$ cat src/rtl/ast_pkg.sv
// Shared definitions for the AST pulse generator: state encoding,
// command bit positions and status byte layout.
package ast_pkg;

  typedef enum logic [1:0] {
    IDLE     = 2'd0,
    PULSE    = 2'd1,
    WAIT_ACK = 2'd2
  } state_e;

  localparam int CMD_START = 0;
  localparam int CMD_ABORT = 1;
  localparam int CMD_CLEAR = 2;

  localparam int STU_BUSY    = 0;
  localparam int STU_SENS    = 1;
  localparam int STU_ACK     = 2;
  localparam int STU_TIMEOUT = 3;
  localparam int STU_OVERRUN = 4;
  localparam int STU_CNT_LSB = 5;
  localparam int STU_CNT_MSB = 7;

  // A programmed width of zero still produces a one-tick pulse.
  function automatic logic [7:0] eff_width(input logic [7:0] w);
    return (w == 8'd0) ? 8'd1 : w;
  endfunction

endpackage

$ cat src/rtl/ast_pulse_if.sv
// Register-block / sensor side signals of the AST pulse generator.
interface ast_pulse_if;
  logic [7:0] cmd_ast;
  logic [7:0] cfg_pol;
  logic [7:0] cfg_width;
  logic       sensor_in;
  logic       ast_out;
  logic [7:0] stu_sensor;

  modport master (
    output cmd_ast, cfg_pol, cfg_width, sensor_in,
    input  ast_out, stu_sensor
  );

  modport slave (
    input  cmd_ast, cfg_pol, cfg_width, sensor_in,
    output ast_out, stu_sensor
  );
endinterface

$ cat src/rtl/ast_sync.sv
// Multi-flop synchroniser for the asynchronous sensor feedback.
module ast_sync #(
  parameter int STAGES = 2
) (
  input  logic clk_sys,
  input  logic rst_n,
  input  logic d_i,
  output logic q_o
);

  logic [STAGES-1:0] sync_q;

  // shift the raw input through the synchroniser chain
  always_ff @(posedge clk_sys or negedge rst_n) begin
    if (!rst_n) sync_q <= '0;
    else        sync_q <= {sync_q[STAGES-2:0], d_i};
  end

  assign q_o = sync_q[STAGES-1];

endmodule

$ cat src/rtl/ast_pulse.sv
// AST pulse generator: timed assert pulse toward the sensor followed by a
// bounded response window, with a sticky status byte for readback.
//
//   state    | meaning
//   IDLE     | ast_out follows live cfg_pol[0]; waiting for START
//   PULSE    | ast_out active for width*TICK_DIV cycles
//   WAIT_ACK | waiting for sens_act or ACK_WIN ticks to elapse
module ast_pulse
  import ast_pkg::*;
#(
  parameter int TICK_DIV    = 100,
  parameter int ACK_WIN     = 255,
  parameter int SYNC_STAGES = 2
) (
  input  logic         clk_sys,
  input  logic         rst_n,
  ast_pulse_if.slave   bus
);

  localparam int            PW        = $clog2(TICK_DIV);
  localparam logic [PW-1:0] TICK_LAST = PW'(TICK_DIV - 1);
  localparam logic [7:0]    ACK_LAST  = 8'(ACK_WIN - 1);

  state_e        state_q, state_d;
  logic [PW-1:0] presc_q, presc_d;
  logic [7:0]    tcnt_q, tcnt_d;
  logic [7:0]    width_q, width_d;
  logic          pol_q, pol_d;
  logic [2:0]    cnt_q, cnt_d;
  logic          ack_q, ack_d;
  logic          to_q, to_d;
  logic          ovr_q, ovr_d;
  logic          ast_out_q, ast_out_d;
  logic [7:0]    stu_q, stu_d;

  logic start, abort, clear;
  logic sens_sync, sens_act;
  logic tick, pulse_done, win_done, launch;
  logic ack_evt, to_evt, cnt_evt, ovr_evt;
  logic unused_cfg;

  assign start = bus.cmd_ast[CMD_START];
  assign abort = bus.cmd_ast[CMD_ABORT];
  assign clear = bus.cmd_ast[CMD_CLEAR];
  assign unused_cfg = ^{bus.cmd_ast[7:3], bus.cfg_pol[7:2]};

  ast_sync #(.STAGES(SYNC_STAGES)) u_sync (
    .clk_sys (clk_sys),
    .rst_n   (rst_n),
    .d_i     (bus.sensor_in),
    .q_o     (sens_sync)
  );

  // sensor polarity follows the live config
  assign sens_act = sens_sync ^ bus.cfg_pol[1];

  assign tick       = (state_q != IDLE) && (presc_q == TICK_LAST);
  assign pulse_done = (state_q == PULSE) && tick && (tcnt_q == width_q - 8'd1);
  assign win_done   = (state_q == WAIT_ACK) && tick && (tcnt_q == ACK_LAST);
  assign launch     = (state_q == IDLE) && start && !abort;

  // ack wins over a coinciding window expiry; abort suppresses all events
  assign ack_evt = (state_q == WAIT_ACK) && sens_act && !abort;
  assign to_evt  = win_done && !sens_act && !abort;
  assign cnt_evt = pulse_done && !abort;
  assign ovr_evt = start && !abort && (state_q != IDLE);

  // state register
  always_ff @(posedge clk_sys or negedge rst_n) begin
    if (!rst_n) state_q <= IDLE;
    else        state_q <= state_d;
  end

  // next-state decode
  always_comb begin
    state_d = state_q;
    if (abort) begin
      state_d = IDLE;
    end else begin
      case (state_q)
        IDLE:     if (start) state_d = PULSE;
        PULSE:    if (pulse_done) state_d = WAIT_ACK;
        WAIT_ACK: if (sens_act || win_done) state_d = IDLE;
        default:  state_d = IDLE;
      endcase
    end
  end

  // next value of the pulse output
  always_comb begin
    ast_out_d = bus.cfg_pol[0];
    case (state_q)
      IDLE:     ast_out_d = launch ? ~bus.cfg_pol[0] : bus.cfg_pol[0];
      PULSE:    ast_out_d = (abort || pulse_done) ? pol_q : ~pol_q;
      WAIT_ACK: ast_out_d = pol_q;
      default:  ast_out_d = bus.cfg_pol[0];
    endcase
  end

  // timers, latched config and sticky status next values
  always_comb begin
    width_d = launch ? eff_width(bus.cfg_width) : width_q;
    pol_d   = launch ? bus.cfg_pol[0] : pol_q;

    if ((state_q == IDLE) || (state_d == IDLE)) begin
      presc_d = '0;
      tcnt_d  = 8'd0;
    end else begin
      presc_d = tick ? '0 : presc_q + PW'(1);
      if (!tick)           tcnt_d = tcnt_q;
      else if (pulse_done) tcnt_d = 8'd0;
      else                 tcnt_d = tcnt_q + 8'd1;
    end

    if (cnt_evt)    cnt_d = clear ? 3'd1 : cnt_q + 3'd1;
    else if (clear) cnt_d = 3'd0;
    else            cnt_d = cnt_q;

    ack_d = ack_evt | (ack_q & ~clear);
    to_d  = to_evt  | (to_q  & ~clear);
    ovr_d = ovr_evt | (ovr_q & ~clear);

    stu_d = 8'h00;
    stu_d[STU_BUSY]                = (state_d != IDLE);
    stu_d[STU_SENS]                = sens_act;
    stu_d[STU_ACK]                 = ack_d;
    stu_d[STU_TIMEOUT]             = to_d;
    stu_d[STU_OVERRUN]             = ovr_d;
    stu_d[STU_CNT_MSB:STU_CNT_LSB] = cnt_d;
  end

  // datapath and output registers
  always_ff @(posedge clk_sys or negedge rst_n) begin
    if (!rst_n) begin
      presc_q   <= '0;
      tcnt_q    <= 8'd0;
      width_q   <= 8'd1;
      pol_q     <= 1'b0;
      cnt_q     <= 3'd0;
      ack_q     <= 1'b0;
      to_q      <= 1'b0;
      ovr_q     <= 1'b0;
      ast_out_q <= 1'b0;
      stu_q     <= 8'h00;
    end else begin
      presc_q   <= presc_d;
      tcnt_q    <= tcnt_d;
      width_q   <= width_d;
      pol_q     <= pol_d;
      cnt_q     <= cnt_d;
      ack_q     <= ack_d;
      to_q      <= to_d;
      ovr_q     <= ovr_d;
      ast_out_q <= ast_out_d;
      stu_q     <= stu_d;
    end
  end

  assign bus.ast_out    = ast_out_q;
  assign bus.stu_sensor = stu_q;

endmodule

$ cat src/flat_wrapper.sv
// flat-port wrapper written by rule: the top's interface ports become plain ports
module ast_pulse_flat import ast_pkg::*;
#(
  parameter int TICK_DIV    = 100,
  parameter int ACK_WIN     = 255,
  parameter int SYNC_STAGES = 2
)
  (clk_sys, rst_n, bus_cmd_ast, bus_cfg_pol, bus_cfg_width, bus_sensor_in, bus_ast_out, bus_stu_sensor);
  ast_pulse_if bus_i ();
  input  logic clk_sys;
  input  logic rst_n;
  input wire logic [$bits(bus_i.cmd_ast)-1:0] bus_cmd_ast;
  input wire logic [$bits(bus_i.cfg_pol)-1:0] bus_cfg_pol;
  input wire logic [$bits(bus_i.cfg_width)-1:0] bus_cfg_width;
  input wire logic [$bits(bus_i.sensor_in)-1:0] bus_sensor_in;
  output wire logic [$bits(bus_i.ast_out)-1:0] bus_ast_out;
  output wire logic [$bits(bus_i.stu_sensor)-1:0] bus_stu_sensor;
  assign bus_i.cmd_ast = bus_cmd_ast;
  assign bus_i.cfg_pol = bus_cfg_pol;
  assign bus_i.cfg_width = bus_cfg_width;
  assign bus_i.sensor_in = bus_sensor_in;
  assign bus_ast_out = bus_i.ast_out;
  assign bus_stu_sensor = bus_i.stu_sensor;
  ast_pulse #(.TICK_DIV(TICK_DIV), .ACK_WIN(ACK_WIN), .SYNC_STAGES(SYNC_STAGES)) u_core (.clk_sys(clk_sys), .rst_n(rst_n), .bus(bus_i));
endmodule
$ cat config.mk
export PLATFORM = ihp-sg13g2
export DESIGN_NAME = ast_pulse_flat
export DESIGN_NICKNAME = d
export VERILOG_FILES = /design/src/rtl/ast_pkg.sv /design/src/rtl/ast_pulse_if.sv /design/src/rtl/ast_sync.sv /design/src/rtl/ast_pulse.sv /design/src/flat_wrapper.sv
export SDC_FILE = /design/constraint.sdc
export NUM_CORES = 1
export LEC_CHECK = 0
export ABC_AREA = 1
export BUFFER_PORTS_ARGS = -buffer_cell sg13g2_buf_2
export CORE_MARGIN = 20
export CORE_UTILIZATION = 43
export CTS_BUF_LIST = sg13g2_buf_8
export DETAILED_ROUTE_END_ITERATION = 10
export SKIP_CTS_REPAIR_TIMING = 1
export SLEW_MARGIN = 20
export SYNTH_ARGS = -nofsm -noshare
export SYNTH_HDL_FRONTEND = slang
export SYNTH_SLANG_ARGS = --single-unit
$ cat constraint.sdc
create_clock -name clk_sys -period 4.4 [get_ports clk_sys]
set_clock_uncertainty 0.05 [all_clocks]
set_input_delay 0.44 -clock clk_sys [delete_from_list [all_inputs] [get_ports clk_sys]]
set_output_delay 0.44 -clock clk_sys [all_outputs]
set_load 0.03 [all_outputs]
==> summary.md, run 1 <==
| Metric | Value |
|---|---|
| Site Rows | 23 |
| Synth Register Bits | 37 |
| Number of max-cap violations | 0 |
| Synth Cell Area | 3730 um^2 |
| Mapped Cells | 253 |
| # nets final | between 300 and 400 |
| Ranking of synthesized cells by area | dfrbpq_1 (49%), nand2_1 (8.6%), nand4_1 (5.5%) |
| Synth unique cells | 22 |
| Area Overhead vs Synth | 11.82% |
| Syn Area/Cell | approximately 15 um^2 |
| Simple-gate area share of the yosys netlist | a little under a third |
| Die X-Extent | around 130 um |
| CP Class | register to register |
| Yosys warns | 1 |
| Static Leakage | ~260 nW |
| IO buf count | 24 |
| Final min period | 1781 ps |
| Gpl congestion | 0.4648 |
| Final hold violation count | 0 |
| Hold Crit Class | register to register |
| Non-Filler Instances | around 300 |
| Period utilization | approximately two fifths |
| CP Capture Point | u_core.tcnt_q[3] |
| Leading area contributor after synthesis | dfrbpq_1 |
| Final setup margin | around 2600 ps |
| Place WS | ~2600 ps |
| Placed cells | roughly 280 |
| DIE HEIGHT | between 100 and 150 um |
| Vias per inst | roughly 5.7 |
| Reg2reg start | u_core.presc_q[0] |
| Xor/xnor share of the synthesized area | under 10% |
| Final ANT Viol Nets | 0 |
| Register area share after synthesis | roughly half |
| Initial antenna violation count | 0 |
| Crit-path max FO | 8 |
| Count leader, synth | nand2_1 |
| Outcome | finished, final reports clean |
| Reg2Reg Setup Slack | between 2000 and 3000 ps |
| Syn_nets | 280 |
| Tap cells | 0 |
| TritonCTS Sinks | 37 |
| Fmax | ~0.56 GHz |
| Final cell utilization of the core | between 50% and 60% |
| Worst slew margin | between 80% and 90% |
| Vias in the first global route | between 1500 and 2000 |
| RSZ-0062 raised after global routing | false |
| Fraction of layout cells with a size suffix above 1 | approximately an eighth |
| Reg clk slew, reported paths | 30 ps |
| Switching share of power | 19.02% |
| Initial core utilization | 46.32% |
| Post-Route Setup TNS | 0 ps |
| Max-fanout violation count | 0 |
| R2R depth | 13 |
| Peak VDD IR | around 1.1 mV |
| Sequential share of power | just under 60% |
| Worst EP arrival | ~1800 ps |
| Total length of routed wires | between 6 and 7 mm |
| Crit end category | register |
| Root Driver | buf_8 |
| Psw | around 0.16 mW |
| Share of Yosys cell area claimed by the top area cell type | 48.59% |
| Mux contribution to synthesized area | less than 1% |
| Startpoint types | register |
| Vias | ~1700 |
| Drt pass-1 iters | 4 |
| Most frequent cells after synthesis | nand2_1 (44), dfrbpq_1 (37), inv_1 (33) |
| Comb pwr share | a little under an eighth |
| Longest Clk Path Bufs | 2 |
| Tot GR Track Use | between 5 and 6% |
| Slew Viols, Final | 0 |
| First-pass GRT wire length | roughly 10 mm |
| Actual slew at the worst max-slew pin | around 340 ps |
| CTS tree | done |
| CTS Buf Count | 9 |
| Largest family of logic cells by synthesized area | simple AND/OR/NAND/NOR gates |
| Critical path required time | around 4400 ps |
| Compound-cell area share of the yosys netlist | about 3.6% |
| Main flop type after synthesis | dfrbpq_1 |
| Crit path from | u_core.presc_q[0] |
| Pin count of the biggest net entering global routing | 9 |
| Worst-Skew Late Latency | about 170 ps |
| Routed len/inst | between 20 and 25 um |
| P_int | slightly below 0.7 mW |
| PD cells | around 200 nW/um^2 |
| HPWL Detailed | ~4.8 mm |
| Core ar. | approximately 8100 um^2 |
| Number of remaining DRC errors | 0 |
| GRT overflow | 0 |
| H-tree Lvls | 3 |
| Iteration-0 DRC Markers | 59 |
| R2R Path End | u_core.tcnt_q[3] |
| Setup violations, final | 0 |
| Clock share of power | between 20 and 30% |
| Ports | 36 |
| # diodes | 0 |
| Die area | roughly 18000 um^2 |
==> layout make-up <==
class | count | area, um^2
Sequential cell | 37 | 1813
Timing Repair Buffer | 36 | 304.8
Multi-Input combinational cell | 173 | 1631
Fill cell | 482 | 3883
Clock inverter | 3 | 16.33
Inverter | 35 | 194.1
Clock buffer | 9 | 212.3
==> registers in the layout, summed over array words and instances, names as in the netlist <==
signal                 count
u_core.presc_q             7
u_core.bus.ast_out         1
u_core.tcnt_q              8
u_core.bus.stu_sensor      5
u_core.u_sync.sync_q       2
u_core.pol_q               1
u_core.width_q             8
u_core.state_q             2
u_core.cnt_q               3
==> per-layer routing <==
metal	vias up	part of all wire (%)	routed length, um	global-route usage (%)
Metal1	933	-	-	-
Metal2	708	55	3369	13.17
Metal3	16	43	2649	8.198
Metal4	0	1.3	79	0
Metal5	-	0	0	0
==> how the worst min path moves through the flow <==
stage / start / cells after the start / to / slack, ps
after global routing: u_core.u_sync.sync_q[0] / 0 / u_core.u_sync.sync_q[1] / 150
final: u_core.u_sync.sync_q[0] / 0 / u_core.u_sync.sync_q[1] / 150
after global placement: u_core.u_sync.sync_q[0] / 0 / u_core.u_sync.sync_q[1] / 140
after CTS: u_core.u_sync.sync_q[0] / 0 / u_core.u_sync.sync_q[1] / 150
after floorplan: u_core.u_sync.sync_q[0] / 0 / u_core.u_sync.sync_q[1] / 130
after detailed placement: u_core.u_sync.sync_q[0] / 0 / u_core.u_sync.sync_q[1] / 140
==> power groups by stage <==
stage / Clock [mW] / Combinational [mW] / Sequential, mW
6_report: 0.243 / 0.0953 / 0.493
5_1_grt: 0.259 / 0.109 / 0.495
4_1_cts: 0.248 / 0.0967 / 0.493
3_5_place_dp: 0 / 0.0962 / 0.497
3_3_place_gp: 0 / 0.0952 / 0.496
2_1_floorplan: 0 / 0.0676 / 0.499
==> layout by cell type (no fill, tap or decap), drive strengths merged <==
| cell type | n |
|---|---|
| buf | 45 |
| inv | 38 |
| nand2b | 4 |
| xnor2 | 14 |
| nand2 | 45 |
| xor2 | 6 |
| a21oi | 2 |
| nor2 | 27 |
| nor2b | 4 |
| nor4 | 1 |
| nand4 | 19 |
| mux2 | 2 |
| o21ai | 13 |
| dfrbpq | 37 |
| nand3 | 18 |
| nand3b | 1 |
| nor3 | 17 |
==> per-stage QoR <==
step                power (mW)  hold WS, ps  cell area (um^2)
finish                  0.8310        148.9              4171
global route            0.8625        154.1              4171
CTS                     0.8383        149.8              4171
detailed placement      0.5933        138.9              3943
global placement        0.5917        135.1              3943
floorplan               0.5665        133.6              3730
==> kinds of logic (layout without fill, tap and decap cells) <==
logic type / after synthesis / in the layout
AND/OR/NAND/NOR: 136 / 136
buffers and inverters: 43 / 83
flip-flops: 37 / 37
XOR/XNOR: 20 / 20
AO/OA/AOI/OAI: 15 / 15
multiplexers: 2 / 2
==> critical path: stages, from the launching register on <==
cell and delay (ps):
dfrbpq_1 190, nand2_1 70, nor2_1 80, nand3_1 200, nor2_1 90, nand3_1 130, nor2_1 80, nand2b_1 80
nor3_2 140, nor2b_1 80, nand3_1 100, buf_1 180, nand4_1 130, nand2_1 60
Power figures use the tool's default switching activity.
==> run 2, diff against run 1 <==
ABC_AREA = 0   (was 1)
PLACE_DENSITY = 0.66   (was not set)
clock period = 1.6 ns   (was 4.4 ns; I/O delays follow)
==> run 2 against run 1 <==
Effect of this change: sequential power increased to 2.8 times the previous value; area after synthesis is 4.8% higher; design area is 7.3% higher; total power grew to 2.7 times the previous value; clock power increased to 2.7 times the previous value; global-route usage grew 0.18 points; via count rose by 7.8%; routed wire length is 11% higher; non-clock buffer count increased by 12; utilization is 0.10 points higher; critical path type unchanged; largest cell class is now multi-input combinational cells; highest routed layer unchanged.
==> summary.md, run 2 <==
| Metric | Value |
|---|---|
| Outcome | finished, final reports clean |
| Final cell utilization of the core | 51.89% (+0.10 points) |
| Setup violations, final | 0 (unchanged) |
| Hold Crit Class | primary input to register |
| IO buf count | 24 (unchanged) |
| Most frequent cells after synthesis | dfrbpq_1 (37), nor2_1 (21), a21o_1 (16), inv_1 (16), nand3_1 (15) |
| Final ANT Viol Nets | 0 (unchanged) |
| Static Leakage | 277.9 nW (+7.8%) |
| Ranking of synthesized cells by area | dfrbpq_1 (46%), mux2_1 (5.6%), a21o_1 (5.2%) |
| # nets final | 314 (-1.6%) |
| Actual slew at the worst max-slew pin | 253.9 ps (-87.73 ps) |
| Max-fanout violation count | 0 (unchanged) |
| Vias in the first global route | 1843 (+3.9%) |
| Drt pass-1 iters | 5 (+1) |
| Routed len/inst | 23.48 um (+13%) |
| Synth Cell Area | 3908 um^2 (+4.8%) |
| Worst EP arrival | 1480 ps (-300 ps) |
| Core ar. | 8622 um^2 (+7.1%) |
| Longest Clk Path Bufs | 2 (unchanged) |
| Synth unique cells | 30 (+36%) |
| Share of Yosys cell area claimed by the top area cell type | 46.38% (-2.2 points) |
| Final min period | 1489 ps (-291.5 ps) |
| Period utilization | 93.07% (+53 points) |
| Place WS | 84.92 ps (-2498 ps) |
| Area Overhead vs Synth | 14.48% |
| Reg2Reg Setup Slack | 110 ps (-2510 ps) |
| R2R Path End | u_core.tcnt_q[2] |
| PD cells | 503.4 nW/um^2 (+150%) |
| Yosys warns | 1 (unchanged) |
| Total length of routed wires | 6.761 mm (+11%) |
| Fillers | 505 (+4.8%) |
| Area taken by multi-input logic gates | 1918 um^2 (+18%) |
| TritonCTS Sinks | 37 (unchanged) |
| # diodes | 0 (unchanged) |
| Number of remaining DRC errors | 0 (unchanged) |
| CTS tree | done |
| Commonest cells after routing, fill and taps aside | dfrbpq_1 (36), buf_2 (30), nor2_1 (21) |
| Slew Viols, Final | 0 (unchanged) |
| Iteration-0 DRC Markers | 86 (+46%) |
| Startpoint types | register |
| Tot GR Track Use | 5.371% (+0.18 points) |
| Synth Register Bits | 37 (unchanged) |
| R2R depth | 8 (-5) |
| Vias | 1787 (+7.8%) |
| Mapped Cells | 240 (-5.1%) |
| Initial core utilization | 45.33% (-0.99 points) |
| DIE HEIGHT | 135.3 um (+1.6%) |
| HPWL Detailed | 5.330 mm (+11%) |
| Gpl congestion | 0.4621 (-0.58%) |
| Pin count of the biggest net entering global routing | 9 (unchanged) |
| Main flop type after synthesis | dfrbpq_1 |
| Count leader, synth | dfrbpq_1 |
| Die X-Extent | 135.3 um (+1.6%) |
| Number of max-cap violations | 0 (unchanged) |
| Peak VDD IR | 3.430 mV (+230%) |
| Fmax | 0.6715 GHz (+20%) |
| CP Class | register to register |
| Fraction of layout cells with a size suffix above 1 | 15.28% (+2.0 points) |
| RSZ-0062 raised after global routing | false |
| GRT overflow | 0 (unchanged) |
| First-pass GRT wire length | 10.89 mm (+7.5%) |
| Tap cells | 0 (unchanged) |
| CTS Buf Count | 9 (unchanged) |
| Register area share after synthesis | 46.38% (-2.2 points) |
| Register area | 1814 um^2 (about the same) |
| Commonest non-fill, non-tap cell in the layout | dfrbpq_1 |
| Worst-Skew Late Latency | 170 ps (about the same) |
| Vias per inst | 6.205 (+9.7%) |
| Syn_nets | 267 (-4.6%) |
| CP Capture Point | u_core.tcnt_q[2] |
| Crit-path max FO | 8 (unchanged) |
| Crit end category | register |
| Leading area contributor after synthesis | dfrbpq_1 |
| Post-Route Setup TNS | 0 ps (unchanged) |
| Root Driver | buf_8 |
| Crit path from | u_core.width_q[0] |
| Worst slew margin | 89.87% (+3.5 points) |
| Die area | 18320 um^2 (+3.3%) |
| Final hold violation count | 0 (unchanged) |
| H-tree Lvls | 3 (unchanged) |
| Critical path required time | 1590 ps (-2810 ps) |
| Site Rows | 24 (+4.3%) |
| Ports | 36 (unchanged) |
| Reg clk slew, reported paths | 30 ps (about the same) |
| Syn Area/Cell | 16.28 um^2 (+10%) |
| Final setup margin | 110.8 ps (-2508 ps) |
| Reg2reg start | u_core.width_q[0] |
| Initial antenna violation count | 0 (unchanged) |
| Biggest regs | u_core.tcnt_q x8, u_core.width_q x8, u_core.presc_q x7 |
## run 2: cell types whose count changed in the layout (fill, tap and decap cells not counted), moves of 10 or more
| cell | change |
|---|---|
| mux2_1 | +10 |
| a21o_1 | +16 |
| nand2_1 | -32 |
| inv_1 | -17 |
| a22oi_1 | +11 |
| nor3_1 | -10 |
## run 2: metrics by stage
step           power [mW]  cells  area (um^2)  hold WS [ps]
2_1_floorplan       1.506    240         3908         133.6
3_3_place_gp        1.586    276         4235         135.4
3_5_place_dp        1.590    276         4235         137.9
4_1_cts             2.265    288         4463         22.32
5_1_grt             2.332    288         4474         15.96
6_report            2.252    288         4474         29.59
## run 2: power by group
part / switching [mW] / internal, mW
Clock: 0.249 / 0.418
Combinational: 0.122 / 0.107
Sequential: 0.0369 / 1.32
## run 2: worst max-delay path, stage by stage, from the launching register on
cell	delay, ps
dfrbpq_1	220
nor2b_1	240
a21oi_1	120
o21ai_1	170
a22oi_1	110
buf_2	130
buf_2	120
a21o_1	120
a22oi_1	70
## run 2: worst min-delay path by stage
stage                     slack [ps]                     from  depth (start not counted)                      end
after floorplan                  130  u_core.u_sync.sync_q[0]                          0  u_core.u_sync.sync_q[1]
after global placement           140  u_core.u_sync.sync_q[0]                          0  u_core.u_sync.sync_q[1]
after global routing              20            bus_sensor_in                          1  u_core.u_sync.sync_q[0]
after detailed placement         140  u_core.u_sync.sync_q[0]                          0  u_core.u_sync.sync_q[1]
final                             30            bus_sensor_in                          1  u_core.u_sync.sync_q[0]
after CTS                         20            bus_sensor_in                          1  u_core.u_sync.sync_q[0]
## run 2: cell type report
| type | count | area share [%] |
|---|---|---|
| Clock inverter | 3 | 0.3650 |
| Timing Repair Buffer | 48 | 9.530 |
| Multi-Input combinational cell | 175 | 42.86 |
| Inverter | 16 | 1.946 |
| Clock buffer | 9 | 4.745 |
| Sequential cell | 37 | 40.55 |
## run 2: logic make-up after synthesis
logic type	after synthesis	synth area share [%]
AOI/OAI and AO/OA	42	12.15
xor gates and xnor gates	13	4.829
buffers and inverters	28	4.736
DFF	37	46.38
muxes	13	6.547
and+or+nand+nor	107	25.35
## run 2: metal layers
metal | routed length [um] | vias up | share of wire (%) | global-route usage, %
Metal5 | 0 | - | 0 | 0
Metal4 | 101 | 0 | 1.5 | 0.2092
Metal3 | 2937 | 18 | 43 | 8.323
Metal2 | 3722 | 798 | 55 | 13.62
Metal1 | - | 971 | - | -
==> run 3, diff against run 2 <==
--- a/config.mk
+++ b/config.mk
@@ -14,2 +14,3 @@
 export PLACE_DENSITY = 0.66
+export RECOVER_POWER = 50
 export SKIP_CTS_REPAIR_TIMING = 1
==> constraint.sdc (replaced) <==
create_clock -name clk_sys -period 1.6 [get_ports clk_sys]
set_clock_uncertainty 0.05 [all_clocks]
set_input_delay 0.08 -clock clk_sys [delete_from_list [all_inputs] [get_ports clk_sys]]
set_output_delay 0.08 -clock clk_sys [all_outputs]
set_load 0.03 [all_outputs]
==> run 3 against run 2 <==
Effect of this change: worst setup slack got worse by 16 ps; sequential power about the same; design area about the same; first-iteration DRC count increased by 70%; worst hold slack improved by 27 ps; largest cell class unchanged; critical path depth decreased by 1.
==> summary.md, run 3 (synthesized netlist as in run 2, its figures left out) <==
| Metric | Value |
|---|---|
| Outcome | finished, final reports clean |
| Actual slew at the worst max-slew pin | 248.0 ps (-5.957 ps) |
| Longest Clk Path Bufs | 2 (unchanged) |
| PD cells | 505.4 nW/um^2 (+0.40%) |
| DIE HEIGHT | 135.3 um (unchanged) |
| Area Overhead vs Synth | 14.53% (about the same) |
| CP cell instances | nor2_1, nor4_2, buf_1, buf_1, nand4_1, a21o_1, a22oi_1 |
| Reg clk slew, reported paths | 30 ps (about the same) |
| Initial core utilization | 45.33% (unchanged) |
| Commonest non-fill, non-tap cell in the layout | dfrbpq_1 |
| Worst EP arrival | 1500 ps (+20 ps) |
| Vias | 1867 (+4.5%) |
| IO buf count | 24 (unchanged) |
| RSZ-0062 raised after global routing | false |
| CP Class | register to register |
| Pin count of the biggest net entering global routing | 9 (unchanged) |
| GRT Max-Usage Layer | Metal2 |
| Vias in the first global route | 1883 (+2.2%) |
| Number of max-cap violations | 0 (unchanged) |
| GRT overflow | 0 (unchanged) |
| Fmax | 0.6646 GHz (-1.0%) |
| Final setup margin | 95.32 ps (-15.53 ps) |
| Gpl congestion | 0.4612 (-0.19%) |
| Clock share of power | 29.9% (+0.3 points) |
| Site Rows | 24 (unchanged) |
| Tot GR Track Use | 5.558% (+0.19 points) |
| Iteration-0 DRC Markers | 146 (+70%) |
| CP peak stage delay | 230 ps (about the same) |
| Initial antenna violation count | 0 (unchanged) |
| # diodes | 0 (unchanged) |
| CP max-delay cell | dfrbpq_1 |
| Total length of routed wires | 7.085 mm (+4.8%) |
| Static Leakage | 278.3 nW (+0.15%) |
| Final cell utilization of the core | 51.92% (about the same) |
| # nets final | 319 (+1.6%) |
| Crit-path max FO | 8 (unchanged) |
| Vias per inst | 6.372 (+2.7%) |
| Number of remaining DRC errors | 0 (unchanged) |
| Routed len/inst | 24.18 um (+3.0%) |
| Worst-Skew Late Latency | 170 ps (about the same) |
| Ports | 36 (unchanged) |
| Critical path required time | 1600 ps (about the same) |
| Top cell by count, worst path | buf_1 |
| Sequential share of power | 59.8% (-0.4 points) |
| Switching share of power | 18.42% (+0.31 points) |
| H-tree Lvls | 3 (unchanged) |
| GRT Metal3 Usage | 8.343% (+0.020 points) |
| Place WS | 64.18 ps (-20.74 ps) |
| CTS tree | done |
| Die X-Extent | 135.3 um (unchanged) |
| Setup violations, final | 0 (unchanged) |
| TritonCTS Sinks | 37 (unchanged) |
| Biggest regs | u_core.tcnt_q x8, u_core.width_q x8, u_core.presc_q x7 |
| HPWL Detailed | 5.499 mm (+3.2%) |
| P_int | 1.845 mW (about the same) |
| Metal4 Usage GRT | 0% (-0.21 points) |
| Overall Power | 2.262 mW (+0.44%) |
| Tap cells | 0 (unchanged) |
| Final hold violation count | 0 (unchanged) |
| Crit end category | register |
| Final min period | 1505 ps (+15.53 ps) |
| Fraction of layout cells with a size suffix above 1 | 11.26% (-4.0 points) |
| CTS Buf Count | 9 (unchanged) |
| Final ANT Viol Nets | 0 (unchanged) |
| Slew Viols, Final | 0 (unchanged) |
| Metal2 usage | 14.67% (+1.0 points) |
| Post-Route Setup TNS | 0 ps (unchanged) |
| WHS | 56.21 ps (+26.62 ps) |
| Peak VDD IR | 2.502 mV (-27%) |
| Hold Crit Class | primary input to register |
| Root Driver | buf_8 |
| Drt pass-1 iters | 4 (-1) |
| Max-fanout violation count | 0 (unchanged) |
| Commonest cells after routing, fill and taps aside | dfrbpq_1 (36), buf_1 (31), nor2_1 (21), buf_2 (21), inv_1 (19) |
| Period utilization | 94.04% (+0.97 points) |
| Psw | 0.4166 mW (+2.2%) |
| Core ar. | 8622 um^2 (unchanged) |
| Die area | 18320 um^2 (unchanged) |
| Startpoint types | register |
| Worst slew margin | 90.11% (+0.24 points) |
| First-pass GRT wire length | 11.34 mm (+4.2%) |
| Comb pwr share | 10.3% (about the same) |
==> run 3: cell type report <==
type	count	area [um^2]
multi-input cells	175	1914
repair buffers	53	431.8
clock buffers	9	212.3
inverters	16	87.09
fillers	505	4146
clock inverters	3	16.33
flip-flops and latches	37	1814
==> run 3: worst max-delay path: cells and delay by family, from the launching register on <==
family	cells	cell delay, ps
compound gates	2	210
simple gates	3	500
flops	1	230
buf+inv	2	390
==> run 3: layer usage <==
layer	routed length (um)	vias up	share of wire, %
Metal3	2957	36	42
Metal1	-	979	-
Metal4	220	0	3.1
Metal2	3907	852	55
Metal5	0	-	0
==> run 3: worst paths after layout <==
kind	slack, ps	start	end	cells past startpoint
max in group asynchronous	880	rst_n	u_core.presc_q[0]	3
min in group asynchronous	90	rst_n	u_core.bus.stu_sensor[4]	1
setup / recovery	100	u_core.state_q[0]	u_core.tcnt_q[7]	7
hold / removal	60	bus_cfg_width[5]	u_core.width_q[5]	2
hold reg to reg	140	u_core.u_sync.sync_q[0]	u_core.u_sync.sync_q[1]	0
setup reg to reg	100	u_core.state_q[0]	u_core.tcnt_q[7]	7
==> run 3: power by group through the flow <==
stage / sequential (mW) / combinational, mW / clock, mW
3_3_place_gp: 1.36 / 0.225 / 0
2_1_floorplan: 1.36 / 0.143 / 0
5_1_grt: 1.36 / 0.258 / 0.722
4_1_cts: 1.35 / 0.231 / 0.683
3_5_place_dp: 1.36 / 0.230 / 0
6_report: 1.35 / 0.233 / 0.676
==> run 3: through the flow <==
stage / area [um^2] / std cells
final: 4476 / 293
after global routing: 4476 / 293
after CTS: 4458 / 291
after detailed placement: 4229 / 279
after global placement: 4229 / 279
after floorplan: 3908 / 240
